[src/rtl/mem_bus_router.sv]
// mem_bus_router: single-master to N_SLV-slave router with address-mask
// decode, per-access wait counter with timeout error, and an error address log.
`timescale 1ns/1ps
module mem_bus_router #(
  parameter int ADDR_W  = 16,
  parameter int DATA_W  = 16,
  parameter int N_SLV   = 3,
  parameter logic [N_SLV*ADDR_W-1:0] BASE = {16'h6000, 16'h4000, 16'h0000},
  parameter logic [N_SLV*ADDR_W-1:0] MASK = {16'hFFFF, 16'hE000, 16'hC000},
  parameter int TIMEOUT = 15
) (
  input  logic                    clk,
  input  logic                    rst_n,
  input  logic                    m_req,
  input  logic                    m_we,
  input  logic [ADDR_W-1:0]       m_addr,
  input  logic [DATA_W-1:0]       m_wdata,
  output logic [DATA_W-1:0]       m_rdata,
  output logic                    m_ready,
  output logic                    m_err,
  output logic [N_SLV-1:0]        s_sel,
  output logic                    s_we,
  output logic [ADDR_W-1:0]       s_addr,
  output logic [DATA_W-1:0]       s_wdata,
  input  logic [N_SLV*DATA_W-1:0] s_rdata,
  input  logic [N_SLV-1:0]        s_ready,
  output logic [ADDR_W-1:0]       err_addr
);

  localparam int IDX_W = (N_SLV > 1) ? $clog2(N_SLV) : 1;
  localparam logic [7:0] TO_LAST = 8'(TIMEOUT - 1);

  typedef enum logic [1:0] {IDLE, ACCESS, RESP} state_t;

  state_t              r_state;
  logic [7:0]          r_cnt;
  logic                r_we;
  logic [ADDR_W-1:0]   r_addr;
  logic [DATA_W-1:0]   r_wdata;
  logic [IDX_W-1:0]    r_idx;
  logic                r_err;
  logic                r_ready;
  logic [DATA_W-1:0]   r_rdata;
  logic [N_SLV-1:0]    r_sel;
  logic [ADDR_W-1:0]   r_err_addr;

  logic                w_hit;
  logic [IDX_W-1:0]    w_idx;
  logic [N_SLV-1:0]    w_onehot;
  logic                w_sready;
  logic [DATA_W-1:0]   w_srdata;

  // Address decode: scan from the top so the lowest matching index wins.
  always_comb begin
    w_hit = 1'b0;
    w_idx = '0;
    for (int i = N_SLV - 1; i >= 0; i--) begin
      if ((m_addr & MASK[i*ADDR_W +: ADDR_W]) == BASE[i*ADDR_W +: ADDR_W]) begin
        w_hit = 1'b1;
        w_idx = IDX_W'(i);
      end
    end
  end

  // One-hot select for the decoded index, and the latched slave's response.
  always_comb begin
    w_onehot = '0;
    w_sready = 1'b0;
    w_srdata = '0;
    for (int i = 0; i < N_SLV; i++) begin
      w_onehot[i] = (w_idx == IDX_W'(i));
      if (r_idx == IDX_W'(i)) begin
        w_sready = s_ready[i];
        w_srdata = s_rdata[i*DATA_W +: DATA_W];
      end
    end
  end

  // Transaction FSM with registered master/slave outputs.
  always_ff @(posedge clk or negedge rst_n) begin
    if (!rst_n) begin
      r_state    <= IDLE;
      r_cnt      <= '0;
      r_we       <= 1'b0;
      r_addr     <= '0;
      r_wdata    <= '0;
      r_idx      <= '0;
      r_err      <= 1'b0;
      r_ready    <= 1'b0;
      r_rdata    <= '0;
      r_sel      <= '0;
      r_err_addr <= '0;
    end else begin
      case (r_state)
        IDLE: begin
          r_ready <= 1'b0;
          if (m_req) begin
            r_we    <= m_we;
            r_addr  <= m_addr;
            r_wdata <= m_wdata;
            r_idx   <= w_idx;
            r_cnt   <= '0;
            if (w_hit) begin
              r_sel   <= w_onehot;
              r_state <= ACCESS;
            end else begin
              // Unmapped: respond immediately with an error.
              r_err      <= 1'b1;
              r_rdata    <= '0;
              r_ready    <= 1'b1;
              r_err_addr <= m_addr;
              r_state    <= RESP;
            end
          end
        end
        ACCESS: begin
          if (w_sready) begin
            // Slave completion beats a simultaneous timeout.
            r_rdata <= r_we ? '0 : w_srdata;
            r_err   <= 1'b0;
            r_ready <= 1'b1;
            r_sel   <= '0;
            r_state <= RESP;
          end else if (r_cnt == TO_LAST) begin
            r_rdata    <= '0;
            r_err      <= 1'b1;
            r_ready    <= 1'b1;
            r_sel      <= '0;
            r_err_addr <= r_addr;
            r_state    <= RESP;
          end else begin
            r_cnt <= r_cnt + 8'd1;
          end
        end
        RESP: begin
          // Requests seen here are not taken; IDLE accepts them next cycle.
          r_ready <= 1'b0;
          r_state <= IDLE;
        end
        default: begin
          r_ready <= 1'b0;
          r_sel   <= '0;
          r_state <= IDLE;
        end
      endcase
    end
  end

  assign m_rdata  = r_rdata;
  assign m_ready  = r_ready;
  assign m_err    = r_err;
  assign s_sel    = r_sel;
  assign s_we     = r_we;
  assign s_addr   = r_addr;
  assign s_wdata  = r_wdata;
  assign err_addr = r_err_addr;

endmodule

[config.mk]
export PLATFORM = ihp-sg13g2
export DESIGN_NAME = mem_bus_router
export DESIGN_NICKNAME = d
export VERILOG_FILES = /design/src/rtl/mem_bus_router.sv
export SDC_FILE = /design/constraint.sdc
export NUM_CORES = 1
export LEC_CHECK = 0
export BUFFER_PORTS_ARGS = -buffer_cell sg13g2_buf_2
export CAP_MARGIN = 30
export CORE_MARGIN = 20
export CORE_UTILIZATION = 56
export CTS_BUF_LIST = sg13g2_buf_8
export CTS_CLUSTER_DIAMETER = 80
export DETAILED_ROUTE_END_ITERATION = 10
export GPL_TIMING_DRIVEN = 0
export HOLD_SLACK_MARGIN = 0.08
export PLACE_DENSITY_LB_ADDON = 0.2
export SLEW_MARGIN = 20
export SYNTH_ARGS = -nofsm -noshare
export SYNTH_HDL_FRONTEND = slang
export SYNTH_SLANG_ARGS = --single-unit
export TNS_END_PERCENT = 30
[constraint.sdc]
create_clock -name clk -period 2.3 [get_ports clk]
set_clock_uncertainty 0.05 [all_clocks]
set_input_delay 0.115 -clock clk [delete_from_list [all_inputs] [get_ports clk]]
set_output_delay 0.115 -clock clk [all_outputs]
set_load 0.01 [all_outputs]
==> metrics list, run 1 <==
- Placeable core region: 12400 sq um
- I/O pins: 157
* Type of the tightest min-delay check: input port to flip-flop
- Max-fanout violation count: 1
- TritonCTS Sinks: 82
- Fmax: 491 MHz
- Cells on worst reg2reg path: 11
* CTS Root Cell: sg13g2_buf_8
- Post-Layout Cell Count: 587
* Final wirelength: 17600 um
* Number of H-tree levels: 4
* Post-synthesis instance area: 7160 sq um
* Setup WS pre-CTS: 0.137 ns
* Start point of the worst hold path: s_rdata[33]
- The worst setup path is launched from a flip-flop.
- After synthesis the netlist holds a flip-flop and latch count of 82.
* Total placed cells including tap cells: 520
- The checks that failed: max-fanout violations.
- Fraction of the cycle the final worst path needs: 88.5%
- The endpoint identified for the worst register-to-register timing path is err_addr[5]$_DFFE_PN0P_.
- The initial antenna violation count was 0.
- Cell type with the largest total area after synthesis: sg13g2_dfrbpq_1
- At the pin with the least slew margin, the transition time is 0.296 ns.
- Count of endpoints failing setup in the final report: 0
- Max Root-Sink Buffers: 2
- For this run, the number of Yosys warnings is 1.
- Among all flip-flop cells after synthesis, the most frequent one is sg13g2_dfrbpq_1.
- Count of cells along the worst hold path: 4
- Remaining max-slew budget at the tightest pin: 88.2%
* Slew Limit Fails: 0
* Min cycle time layout: 2.04 ns
- Counting the fill cells in the layout gives 482.
* GRT Util Overall: 10.2%
* Area occupied by multi-input gates: 2800 sq um
- Of the synthesized area, sequential elements account for 56.1%.
* Congestion Overflow GR: 0
* Syn_nets: 422
* Final routed wire length divided by cell count: 30.0 um
- Unique masters post-synth: 27
* Cell types with the largest area share after synthesis: sg13g2_dfrbpq_1 (56%), sg13g2_mux2_1 (21%), sg13g2_o21ai_1 (3.4%)
- For the final routed database, the setup TNS stands at 0 ns.
* Kind of capture point of the worst setup path: flip-flop
- Total power density per cell area: 485 nW/um^2
- Detailed placement finished with a half-perimeter wire length of 13000 um.
- Overall power after layout: 0.00476 W
- TritonCTS Buffers: 17
* First-pass GRT wire length: 26200 um
- The flow ran to the end, but the final reports show violations.
- The area growth from synthesis to layout is 37.2%.
* Share of cells above drive strength 1: 31.0%
* RSZ-0062 raised after global routing: no
* DRC violation count after routing: 0
- Clk Latency, worst-skew pair: 0.23 ns
- Sequential cell area: 4020 sq um
- Number of vias per cell after detailed routing: 5.72
- DR vias: 3359
- The die is 153 um wide.
- A synthesized cell averages 21.4 sq um.
- Entering global routing, the biggest net connects 17 pins.
- Max rail drop VDD: 6.74 mV
- The setup check on the worst reg-to-reg path leaves a slack of 0.26 ns.
- Die footprint: 23400 sq um
* Crit path setup slack, layout: 0.263 ns
- Final antenna-violating net count: 0
- Chip Height: 153 um
- In this run the tool buffered the top-level ports with 156 buffer cells.
* Via count of the first global-routing pass: 3568
* Clock transition at the registers of the reported paths: 0.03 ns
- Arrival time of the worst setup path: 2.09 ns
- Across the placement rows, the number of tap cells is 0.
* Number of instances in the synthesized netlist: 335
* Starting Density: 57.9%
- Site Rows: 29
- Standby leakage power: 242 nW
- The critical path is of the flip-flop to flip-flop type.
* Hold Crit Endpoint: m_rdata[1]$_DFFE_PN0P_
- Hold Violations, Final: 0
* Top-area cell type share of the netlist area: 56.1%
- Resized cells post-CTS: 0
* Final weighted congestion of routability-driven global placement: 0.585
* Number of inserted diodes: 0
* DRC marker count from the first detailed-route iteration: 150
* Max-capacitance violation count: 0
- The first detailed-routing pass took 4 iterations.
* TritonCTS clock tree: done
* Top fanout value on the critical path: 8
- Required time of the critical path: 2.36 ns
* Post-layout utilization of the core: 79.5%
* Fin nets: 662
- Startpoint of the lowest-slack register-to-register path: r_idx[0]$_DFFE_PN0P_
==> cell usage in the layout, fill, tap and decap left out, types with 4 or more instances in the layout <==
| cell | count |
|---|---|
| sg13g2_a21o_1 | 5 |
| sg13g2_a21oi_1 | 5 |
| sg13g2_a22oi_1 | 20 |
| sg13g2_and2_1 | 5 |
| sg13g2_buf_1 | 43 |
| sg13g2_buf_2 | 160 |
| sg13g2_buf_8 | 18 |
| sg13g2_dfrbpq_1 | 82 |
| sg13g2_dlygate4sd3_1 | 33 |
| sg13g2_inv_1 | 36 |
| sg13g2_mux2_1 | 84 |
| sg13g2_nand2_1 | 8 |
| sg13g2_nand2b_1 | 20 |
| sg13g2_nor2_1 | 9 |
| sg13g2_nor2b_1 | 6 |
| sg13g2_nor4_1 | 4 |
| sg13g2_o21ai_1 | 27 |
==> cells in the mapped netlist, types with 4 or more instances <==
| cell | instances |
|---|---|
| sg13g2_a21o_1 | 5 |
| sg13g2_a21oi_1 | 5 |
| sg13g2_a22oi_1 | 20 |
| sg13g2_and2_1 | 5 |
| sg13g2_buf_1 | 12 |
| sg13g2_dfrbpq_1 | 82 |
| sg13g2_inv_1 | 22 |
| sg13g2_mux2_1 | 84 |
| sg13g2_nand2_1 | 8 |
| sg13g2_nand2b_1 | 20 |
| sg13g2_nor2_1 | 9 |
| sg13g2_nor2b_1 | 6 |
| sg13g2_nor4_1 | 4 |
| sg13g2_o21ai_1 | 27 |
==> kinds of logic (layout without fill, tap and decap cells) <==
group                     count (synthesis)  count (layout)  synth area share (%)
AOI/OAI and AO/OA                        60              60                  8.58
xor gates and xnor gates                  4               4                 0.811
and+or+nand+nor                          65              65                  8.36
DFF                                      82              82                  56.1
buffers and inverters                    40             292                  4.86
muxes                                    84              84                  21.3
==> state kept, by name, indices dropped and copies added (netlist names) <==
name      flops
err_addr     16
r_state       2
m_ready       1
m_err         1
r_idx         2
s_we          1
m_rdata      16
s_wdata      16
s_addr       16
r_cnt         8
s_sel         3
==> per-stage QoR <==
step	instance area, sq um	hold slack [ns]
final	9830	0.104
after detailed placement	8790	0.236
after global routing	9830	0.0958
after global placement	8580	0.230
after CTS	9800	0.0949
after floorplan	7160	0.162
==> how the worst max path moves through the flow <==
stage	cells past startpoint	slack, ns	start	endpoint
2_1_floorplan	8	0.84	r_idx[0]$_DFFE_PN0P_	err_addr[0]$_DFFE_PN0P_
3_3_place_gp	8	0.64	r_state[1]$_DFFE_PN0P_	err_addr[1]$_DFFE_PN0P_
3_5_place_dp	10	0.14	r_idx[0]$_DFFE_PN0P_	err_addr[5]$_DFFE_PN0P_
4_1_cts	10	0.13	r_idx[0]$_DFFE_PN0P_	err_addr[5]$_DFFE_PN0P_
5_1_grt	11	0.16	r_idx[0]$_DFFE_PN0P_	err_addr[5]$_DFFE_PN0P_
6_report	11	0.26	r_idx[0]$_DFFE_PN0P_	err_addr[5]$_DFFE_PN0P_
==> per-layer routing <==
metal	track usage [%]	up-vias	routed length [um]
Metal5	0	-	0
Metal4	0	0	209
Metal3	14.2	42	7010
Metal2	28.2	1570	10400
Metal1	-	1747	-
==> critical path: stages, from the launching register on <==
cell and delay [ns]:
sg13g2_dfrbpq_1 0.21, sg13g2_buf_16 0.09, sg13g2_buf_1 0.20, sg13g2_mux2_1 0.23, sg13g2_a221oi_1 0.14, sg13g2_buf_2 0.12
sg13g2_nor2_2 0.04, sg13g2_a221oi_1 0.15, sg13g2_buf_8 0.16, sg13g2_buf_16 0.07, sg13g2_buf_1 0.22, sg13g2_mux2_1 0.23
==> layout make-up <==
cell class | count | share of cell area [%]
sequential | 82 | 40.9
multi-input combinational | 213 | 28.5
timing repair buffer | 221 | 22.3
clock buffer | 17 | 4.08
buffer | 18 | 2.33
inverter | 22 | 1.22
clock inverter | 14 | 0.775
==> timing repair <==
action	CTS	global route
setup endpoints to repair	0	6
endpoints found under the hold margin	33	0
setup buffers	0	3
hold buffers	33	0
==> report_power, final <==
group	internal, W	switching, W
clock	0.000556	0.000387
combinational	0.000656	0.000489
sequential	0.00250	0.000176
total	0.00371	0.00105
No activity file was read; power rests on OpenSTA's default activity.
==> inputs of run 2 (changes only) <==
- ABC_AREA: not set -> 1
- CTS_CLUSTER_SIZE: not set -> 4
==> metrics list, run 2 <==
- Run status: finished, violations left (unchanged).
* Violations in the final reports: max-fanout violations (unchanged)
- Number of port buffers: 156 (unchanged)
- Hold Crit Endpoint: m_rdata[7]$_DFFE_PN0P_ (was m_rdata[1]$_DFFE_PN0P_)
- Critical register-to-register path endpoint: m_rdata[9]$_DFFE_PN0P_ (was err_addr[5]$_DFFE_PN0P_)
* Setup TNS after final layout: 0 ns (unchanged)
- Path type of the worst setup path: input port to flip-flop (was flip-flop to flip-flop)
- Max Root-Sink Buffers: 2 (unchanged)
- Sequential cell area: 4020 sq um (unchanged)
- Final wirelength: 19200 um (was 17600 um)
- The area added between synthesis and finish was 36.6% (was 37.2%).
- Fin nets: 796 (was 662)
* TritonCTS clock tree: done (unchanged)
- The routed wirelength normalized by instance count was 26.7 um (was 30.0 um).
- The total number of yosys warnings was 1 (unchanged).
* Area occupied by multi-input gates: 2890 sq um (was 2800 sq um)
- RSZ-0062 raised after global routing: no (unchanged).
- The gate family responsible for the most delay along the worst path is buffers and inverters (unchanged).
- The highest net fanout along the worst path came to 8 (unchanged).
- The pin count of the biggest net entering global routing came to 17 (unchanged).
- Most instantiated library cell after synthesis: sg13g2_nand2_1 (was sg13g2_mux2_1)
* Leading cell type in the layout, fill and taps excluded: sg13g2_buf_2 (unchanged)
- The leftover overflow at the end of global routing came to 0 (unchanged).
* Chip Height: 154 um (was 153 um)
* Register-to-register setup slack: 0.48 ns (was 0.26 ns)
- The sequential area share after synthesis is 55.2% (was 56.1%).
- The cell count of the worst reg-to-reg path came to 13 (was 11).
* Dominant register cell in the synthesized netlist: sg13g2_dfrbpq_1 (unchanged)
- The violation count after the first detailed-route iteration was 175 (was 150).
* CP Buf/Inv Count: 5 (was 6)
- The critical path arrival is 1.97 ns (was 2.09 ns).
* Final weighted congestion of routability-driven global placement: 0.588 (was 0.585)
- The most area-hungry cell type in the Yosys netlist was sg13g2_dfrbpq_1 (unchanged).
- Final antenna-violating net count: 0 (unchanged)
- The floorplan die area is 23700 sq um (was 23400 sq um).
- Starting Density: 58.3% (was 57.9%)
- The headroom to the max-slew limit came to 89.3% (was 88.2%).
* Flip-flop and latch count after synthesis: 82 (unchanged)
* Start point of the worst hold path: s_rdata[23] (was s_rdata[33])
- Number of vias per cell after detailed routing: 5.71 (was 5.72)
- Type of the tightest min-delay check: input port to flip-flop (unchanged)
- Post-layout utilization of the core: 79.7% (was 79.5%)
- Placeable core region: 12500 sq um (was 12400 sq um)
- Startpoint type of the worst setup path: input port (was flip-flop)
- The top achievable clock speed was 524 MHz (was 491 MHz).
* Drt first pass iters: 4 (unchanged)
- The placed wire-length estimate after detailed placement was 14300 um (was 13000 um).
* Highest-count cells in the layout ignoring fill and taps: sg13g2_buf_2 (160), sg13g2_nand2_1 (145), sg13g2_dfrbpq_1 (82), sg13g2_nor2_1 (53), sg13g2_inv_1 (46) (was sg13g2_buf_2 (160), sg13g2_mux2_1 (84), sg13g2_dfrbpq_1 (82), sg13g2_buf_1 (43), sg13g2_inv_1 (36))
* Worst Max-Slew Pin Slew: 0.269 ns (was 0.296 ns)
- The via count is 4118 (was 3359).
* Clock transition at the registers of the reported paths: 0.03 ns (about the same)
- Startpoint of the lowest-slack register-to-register path: r_state[0]$_DFFE_PN0P_ (was r_idx[0]$_DFFE_PN0P_)
* Count of cells along the worst hold path: 5 (was 4)
* Min cycle time layout: 1.91 ns (was 2.04 ns)
* CP max stage delay: 0.38 ns (was 0.23 ns)
- Number of inserted diodes: 0 (unchanged)
- GRT Util Overall: 11.1% (was 10.2%)
- Kind of capture point of the worst setup path: flip-flop (unchanged)
* Standby leakage power: 234 nW (was 242 nW)
- The number of buffers created by CTS came to 17 (unchanged).
- Cells along the critical path: dlygate4sd3_1, buf_2, nor2_1, nand2_1, nor2_1, nand2_1, nand3_1, nand2_2, nand2_2, buf_1, buf_8, buf_1, nand2_2, nand2_1 (was buf_16, buf_1, mux2_1, a221oi_1, buf_2, nor2_2, a221oi_1, buf_8, buf_16, buf_1, mux2_1)
- The share of the synthesized area in the top cell type is 55.2% (was 56.1%).
* Fraction of the cycle the final worst path needs: 82.9% (was 88.5%)
- Max rail drop VDD: 6.93 mV (was 6.74 mV)
- Total power density per cell area: 566 nW/um^2 (was 485 nW/um^2)
- Max-fanout violation count: 1 (unchanged)
- The root buffer cell is sg13g2_buf_8 (unchanged).
- The count of buffers added by post-CTS timing repair for setup came to 0 (unchanged).
* Hold Violations, Final: 0 (unchanged)
- Syn_nets: 556 (was 422)
* Max-capacitance violation count: 0 (unchanged)
* Resized cells post-CTS: 0 (unchanged)
- The die boundary width was 154 um (was 153 um).
- First-pass GRT wire length: 29300 um (was 26200 um)
- Number of instances in the synthesized netlist: 469 (was 335)
- The initial antenna violation count came to 0 (unchanged).
- Unique masters post-synth: 24 (was 27)
* Via count of the first global-routing pass: 4141 (was 3568)
* Count of endpoints failing setup in the final report: 0 (unchanged)
* TritonCTS Sinks: 82 (unchanged)
* DRC violation count after routing: 0 (unchanged)
- The count of final max-slew check failures is 0 (unchanged).
- Share of cells above drive strength 1: 28.4% (was 31.0%)
* I/O pins: 157 (unchanged)
- # fillers: 515 (was 482)
- The total standard cell area after synthesis came to 7280 sq um (was 7160 sq um).
- The maximum level of the CTS H-tree is 4 (unchanged).
* Clk Latency, worst-skew pair: 0.22 ns (was 0.23 ns)
* Site Rows: 29 (unchanged)
- The endpoint required time on the critical path was 2.36 ns (about the same).
* Cell types with the largest area share after synthesis: sg13g2_dfrbpq_1 (55%), sg13g2_nand2_1 (14%), sg13g2_nor2_1 (5.3%) (was sg13g2_dfrbpq_1 (56%), sg13g2_mux2_1 (21%), sg13g2_o21ai_1 (3.4%))
- Tapcells inserted: 0 (unchanged)
- Crit-path slowest cell: sg13g2_dlygate4sd3_1 (was sg13g2_mux2_1)
- Average cell area after synthesis: 15.5 sq um (was 21.4 sq um)
- Most instantiated cells after synthesis: sg13g2_nand2_1 (145), sg13g2_dfrbpq_1 (82), sg13g2_nor2_1 (53), sg13g2_a21oi_1 (37), sg13g2_inv_1 (32) (was sg13g2_mux2_1 (84), sg13g2_dfrbpq_1 (82), sg13g2_o21ai_1 (27), sg13g2_inv_1 (22))
[run 2: logic make-up after synthesis]
kind of cell,synth area share [%]
AO/OA/AOI/OAI,7.68
buffers and inverters,5.11
multiplexers,4.24
XOR/XNOR,0.200
AND/OR/NAND/NOR,27.6
flip-flops,55.2
[run 2: cell type report]
class                   instances  area share, %
plain buffers                  18           1.77
clock buffers                  17           4.03
clock inverters                14          0.767
inverters                      35           1.97
multi-input cells             334           29.0
flip-flops and latches         82           40.4
repair buffers                221           22.0
[run 2: how the worst max path moves through the flow]
stage	cells after the start	to	slack, ns	from
after floorplan	11	err_addr[5]$_DFFE_PN0P_	1.19	r_idx[1]$_DFFE_PN0P_
after global placement	1	s_wdata[13]$_DFFE_PN0P_	0.89	rst_n
after detailed placement	13	m_rdata[9]$_DFFE_PN0P_	0.50	r_state[0]$_DFFE_PN0P_
after CTS	13	m_rdata[9]$_DFFE_PN0P_	0.48	r_state[0]$_DFFE_PN0P_
after global routing	14	m_rdata[12]$_DFFE_PN0P_	0.28	m_addr[9]
final	14	m_rdata[9]$_DFFE_PN0P_	0.39	m_addr[9]
[run 2: timing repair]
action                                 CTS  global route
hold buffers                            33             0
setup endpoints to repair                0             0
endpoints found under the hold margin   33             0
[run 2: tightest hold or removal path: stages]
cell and delay [ns]:
sg13g2_buf_2 0.05, sg13g2_nand2_1 0.05, sg13g2_nand3_1 0.04, sg13g2_nand2_1 0.05
sg13g2_nand2_1 0.03
[run 2: metal layers]
layer	track usage, %	vias to the layer above	wire [um]	share of wire, %
Metal5	0	-	0	0
Metal3	16.2	173	8230	43
Metal1	-	2061	-	-
Metal4	1.14	0	1160	6.0
Metal2	28.7	1884	9840	51
[run 2: report_power, final]
| part | internal [W] | switching, W |
|---|---|---|
| combinational | 0.000763 | 0.000987 |
| clock | 0.000556 | 0.000384 |
| sequential | 0.00271 | 0.000228 |
[run 2: through the flow]
stage / area [sq um] / total power [W] / setup slack [ns] / instances / hold WS (ns)
after floorplan: 7280 / 0.00380 / 1.19 / 469 / 0.162
after global placement: 8690 / 0.00449 / 0.888 / 625 / 0.225
after detailed placement: 8920 / 0.00463 / 0.497 / 657 / 0.229
after CTS: 9940 / 0.00561 / 0.484 / 721 / 0.0994
after global routing: 9940 / 0.00591 / 0.281 / 721 / 0.109
final: 9940 / 0.00563 / 0.393 / 721 / 0.116
==> inputs of run 3 (changes only) <==
- CORE_UTILIZATION: 56 -> 52
- clock period: 2.3 -> 1.9 ns (I/O delays scaled with it)
==> metrics list, run 3 (same netlist as run 2, synthesis figures left out) <==
- Cells along the critical path: nor2_1, buf_2, buf_1, nand2_1, nor2_2, nor3_2, nand2_2, buf_1, buf_8, buf_2, nand2_2, nand2_1 (was dlygate4sd3_1, buf_2, nor2_1, nand2_1, nor2_1, nand2_1, nand3_1, nand2_2, nand2_2, buf_1, buf_8, buf_1, nand2_2, nand2_1)
* Global-route track usage on Metal3: 16.0% (was 16.2%)
- The final sum of negative setup slack came to 0 ns (unchanged).
* GRT Util Overall: 10.1% (was 11.1%)
- Top fanout value on the critical path: 8 (unchanged)
- The area added between synthesis and finish came to 36.7% (was 36.6%).
- The number of tap instances came to 0 (unchanged).
- TritonCTS clock tree: done (unchanged)
* Congestion Overflow GR: 0 (unchanged)
- The wire length after detailed routing was 18300 um (was 19200 um).
- CP Buf/Inv Count: 5 (unchanged)
- The number of iterations in the first detailed-routing pass was 4 (unchanged).
- The count of final max-slew check failures is 0 (unchanged).
* Busiest metal layer after global routing: Metal2 (unchanged)
- Chip Height: 158 um (was 154 um)
- Overall power after layout: 0.00676 W (was 0.00563 W)
- Final routed wire length divided by cell count: 25.4 um (was 26.7 um)
* Placeable core region: 13400 sq um (was 12500 sq um)
- Total placed cells including tap cells: 658 (was 657)
- Metal3 WL post-DR: 8200 um (was 8230 um)
- The buffer levels on the longest clock path is 2 (unchanged).
- Remaining max-slew budget at the tightest pin: 90.6% (was 89.3%)
- TritonCTS Sinks: 82 (unchanged)
- Site Rows: 30 (was 29)
- The placed wire-length estimate after detailed placement was 14200 um (was 14300 um).
* Required time of the critical path: 1.96 ns (was 2.36 ns)
- The via count is 4032 (was 4118).
- Max rail drop VDD: 7.39 mV (was 6.93 mV)
* Family with the most delay on the worst path: buffers and inverters (unchanged)
- Count of endpoints failing setup in the final report: 0 (unchanged)
- Fmax: 573 MHz
* I/O pins: 157 (unchanged)
- The leading cell type in the layout, fill and taps excluded is sg13g2_buf_2 (unchanged).
- RSZ-0062 raised after global routing: no (unchanged).
- Run status: finished, violations left (unchanged).
* Starting Density: 54.3% (was 58.3%)
- Fin nets: 797 (was 796)
- Post-Layout Cell Count: 722 (was 721)
- Via count of the first global-routing pass: 4204 (was 4141)
* Arrival time of the worst setup path: 1.80 ns (was 1.97 ns)
* CP max stage delay: 0.21 ns (was 0.38 ns)
- Routed length on Metal4: 893 um (was 1160 um)
- The floorplan die area came to 25100 sq um (was 23700 sq um).
* Number of vias per cell after detailed routing: 5.58 (was 5.71)
- Min cycle time layout: 1.75 ns
- The clock slew at the register clock pins of the worst setup and hold paths is 0.03 ns (about the same).
- Number of H-tree levels: 4 (unchanged)
* TritonCTS Buffers: 17 (unchanged)
- The DRC violations left was 0 (unchanged).
- The final count of hold timing violations came to 0 (unchanged).
- The clock latency on the worst-skew pair is 0.23 ns (was 0.22 ns).
* CTS Root Cell: sg13g2_buf_8 (unchanged)
- The worst path uses 91.9% of the clock period.
- Largest net degree at the start of global routing: 17 (unchanged)
- Setup Fix Bufs, Post-CTS: 0 (unchanged)
* Metal2 Resource Use GR: 24.9% (was 28.7%)
* Antenna violations before repair: 0 (unchanged)
* Path type of the worst setup path: flip-flop to flip-flop (was input port to flip-flop)
- Crit-path slowest cell: sg13g2_dfrbpq_1 (was sg13g2_dlygate4sd3_1)
- The number of maximum-capacitance violations was 0 (unchanged).
* Type of the tightest min-delay check: input port to flip-flop (unchanged)
* Total power density per cell area: 680 nW/um^2 (was 566 nW/um^2)
- Violations in the final reports: max-fanout violations (unchanged).
- The kind of start point of the critical path is a flip-flop (was input port).
- X dimension of the die: 158 um (was 154 um)
* Final weighted congestion of routability-driven global placement: 0.614 (was 0.588)
- The count of antenna diodes in the layout was 0 (unchanged).
- The number of routed nets with antenna violations came to 0 (unchanged).
- The critical path capture point type is a flip-flop (unchanged).
* Metal4 global-route usage: 0.703% (was 1.14%)
- Number of port buffers: 156 (unchanged)
- The proportion of layout cells with a drive suffix above 1 is 28.5% (was 28.4%).
* Worst Max-Slew Pin Slew: 0.235 ns (was 0.269 ns)
* DRC marker count from the first detailed-route iteration: 223 (was 175)
* Metal2 Routed Length: 9230 um (was 9840 um)
* Max-fanout violation count: 1 (unchanged)
- The total leakage power is 292 nW (was 234 nW).
* First-pass GRT wire length: 28000 um (was 29300 um)
* Highest-count cells in the layout ignoring fill and taps: sg13g2_buf_2 (161), sg13g2_nand2_1 (145), sg13g2_dfrbpq_1 (82), sg13g2_nor2_1 (53), sg13g2_inv_1 (46) (was sg13g2_buf_2 (160), sg13g2_nand2_1 (145), sg13g2_dfrbpq_1 (82), sg13g2_nor2_1 (53), sg13g2_inv_1 (46))
[run 3: changes by cell type in the layout (fill, tap and decap cells not counted)]
cell,delta
sg13g2_buf_2,+1
[run 3: cell type report]
type	instances	area, sq um
Sequential cell	82	4020
Fill cell	586	3440
Timing Repair Buffer	222	2200
Buffer	18	176
Clock inverter	14	76.2
Clock buffer	17	401
Inverter	35	196
Multi-Input combinational cell	334	2890
[run 3: tightest hold or removal path, stage by stage]
cell and delay [ns]:
sg13g2_buf_2 0.05, sg13g2_nand2_1 0.05, sg13g2_nand3_1 0.04, sg13g2_nand2_1 0.05
sg13g2_nand2_1 0.03
[run 3: worst paths after layout]
check,slack (ns),cells after the start,start,to
max,0.15,12,r_state[1]$_DFFE_PN0P_,m_rdata[10]$_DFFE_PN0P_
min,0.09,5,s_rdata[46],m_rdata[14]$_DFFE_PN0P_
max reg2reg,0.15,12,r_state[1]$_DFFE_PN0P_,m_rdata[10]$_DFFE_PN0P_
min reg2reg,0.23,2,m_rdata[14]$_DFFE_PN0P_,m_rdata[14]$_DFFE_PN0P_
max in group asynchronous,0.87,5,rst_n,err_addr[5]$_DFFE_PN0P_
min in group asynchronous,0.29,3,rst_n,s_addr[0]$_DFFE_PN0P_
[run 3: layer usage]
layer / share of wire [%] / vias to the layer above
Metal1: - / 2053
Metal3: 45 / 143
Metal2: 50 / 1836
Metal4: 4.9 / 0
Metal5: 0 / -
[run 3: timing repair]
item | in CTS | in global routing
endpoints found under the hold margin | 36 | 0
resized for setup | 0 | 1
hold buffers | 33 | 0
endpoints found under the setup margin | 0 | 8
[run 3: where the power goes]
| group | internal (W) | total, W | switching (W) |
|---|---|---|---|
| clock network | 0.000673 | 0.00114 | 0.000470 |
| registers | 0.00328 | 0.00354 | 0.000265 |
| logic | 0.000926 | 0.00208 | 0.00115 |
[run 3: through the flow]
stage / utilization (%) / area (sq um) / setup slack, ns / hold slack (ns)
global placement: 64.9 / 8690 / 0.515 / 0.224
global route: 74.3 / 9950 / 0.0131 / 0.0925
floorplan: - / 7280 / 0.793 / 0.142
CTS: 74.3 / 9950 / 0.0801 / 0.0836
finish: 74.3 / 9950 / 0.155 / 0.0933
detailed placement: 66.7 / 8930 / 0.0899 / 0.228
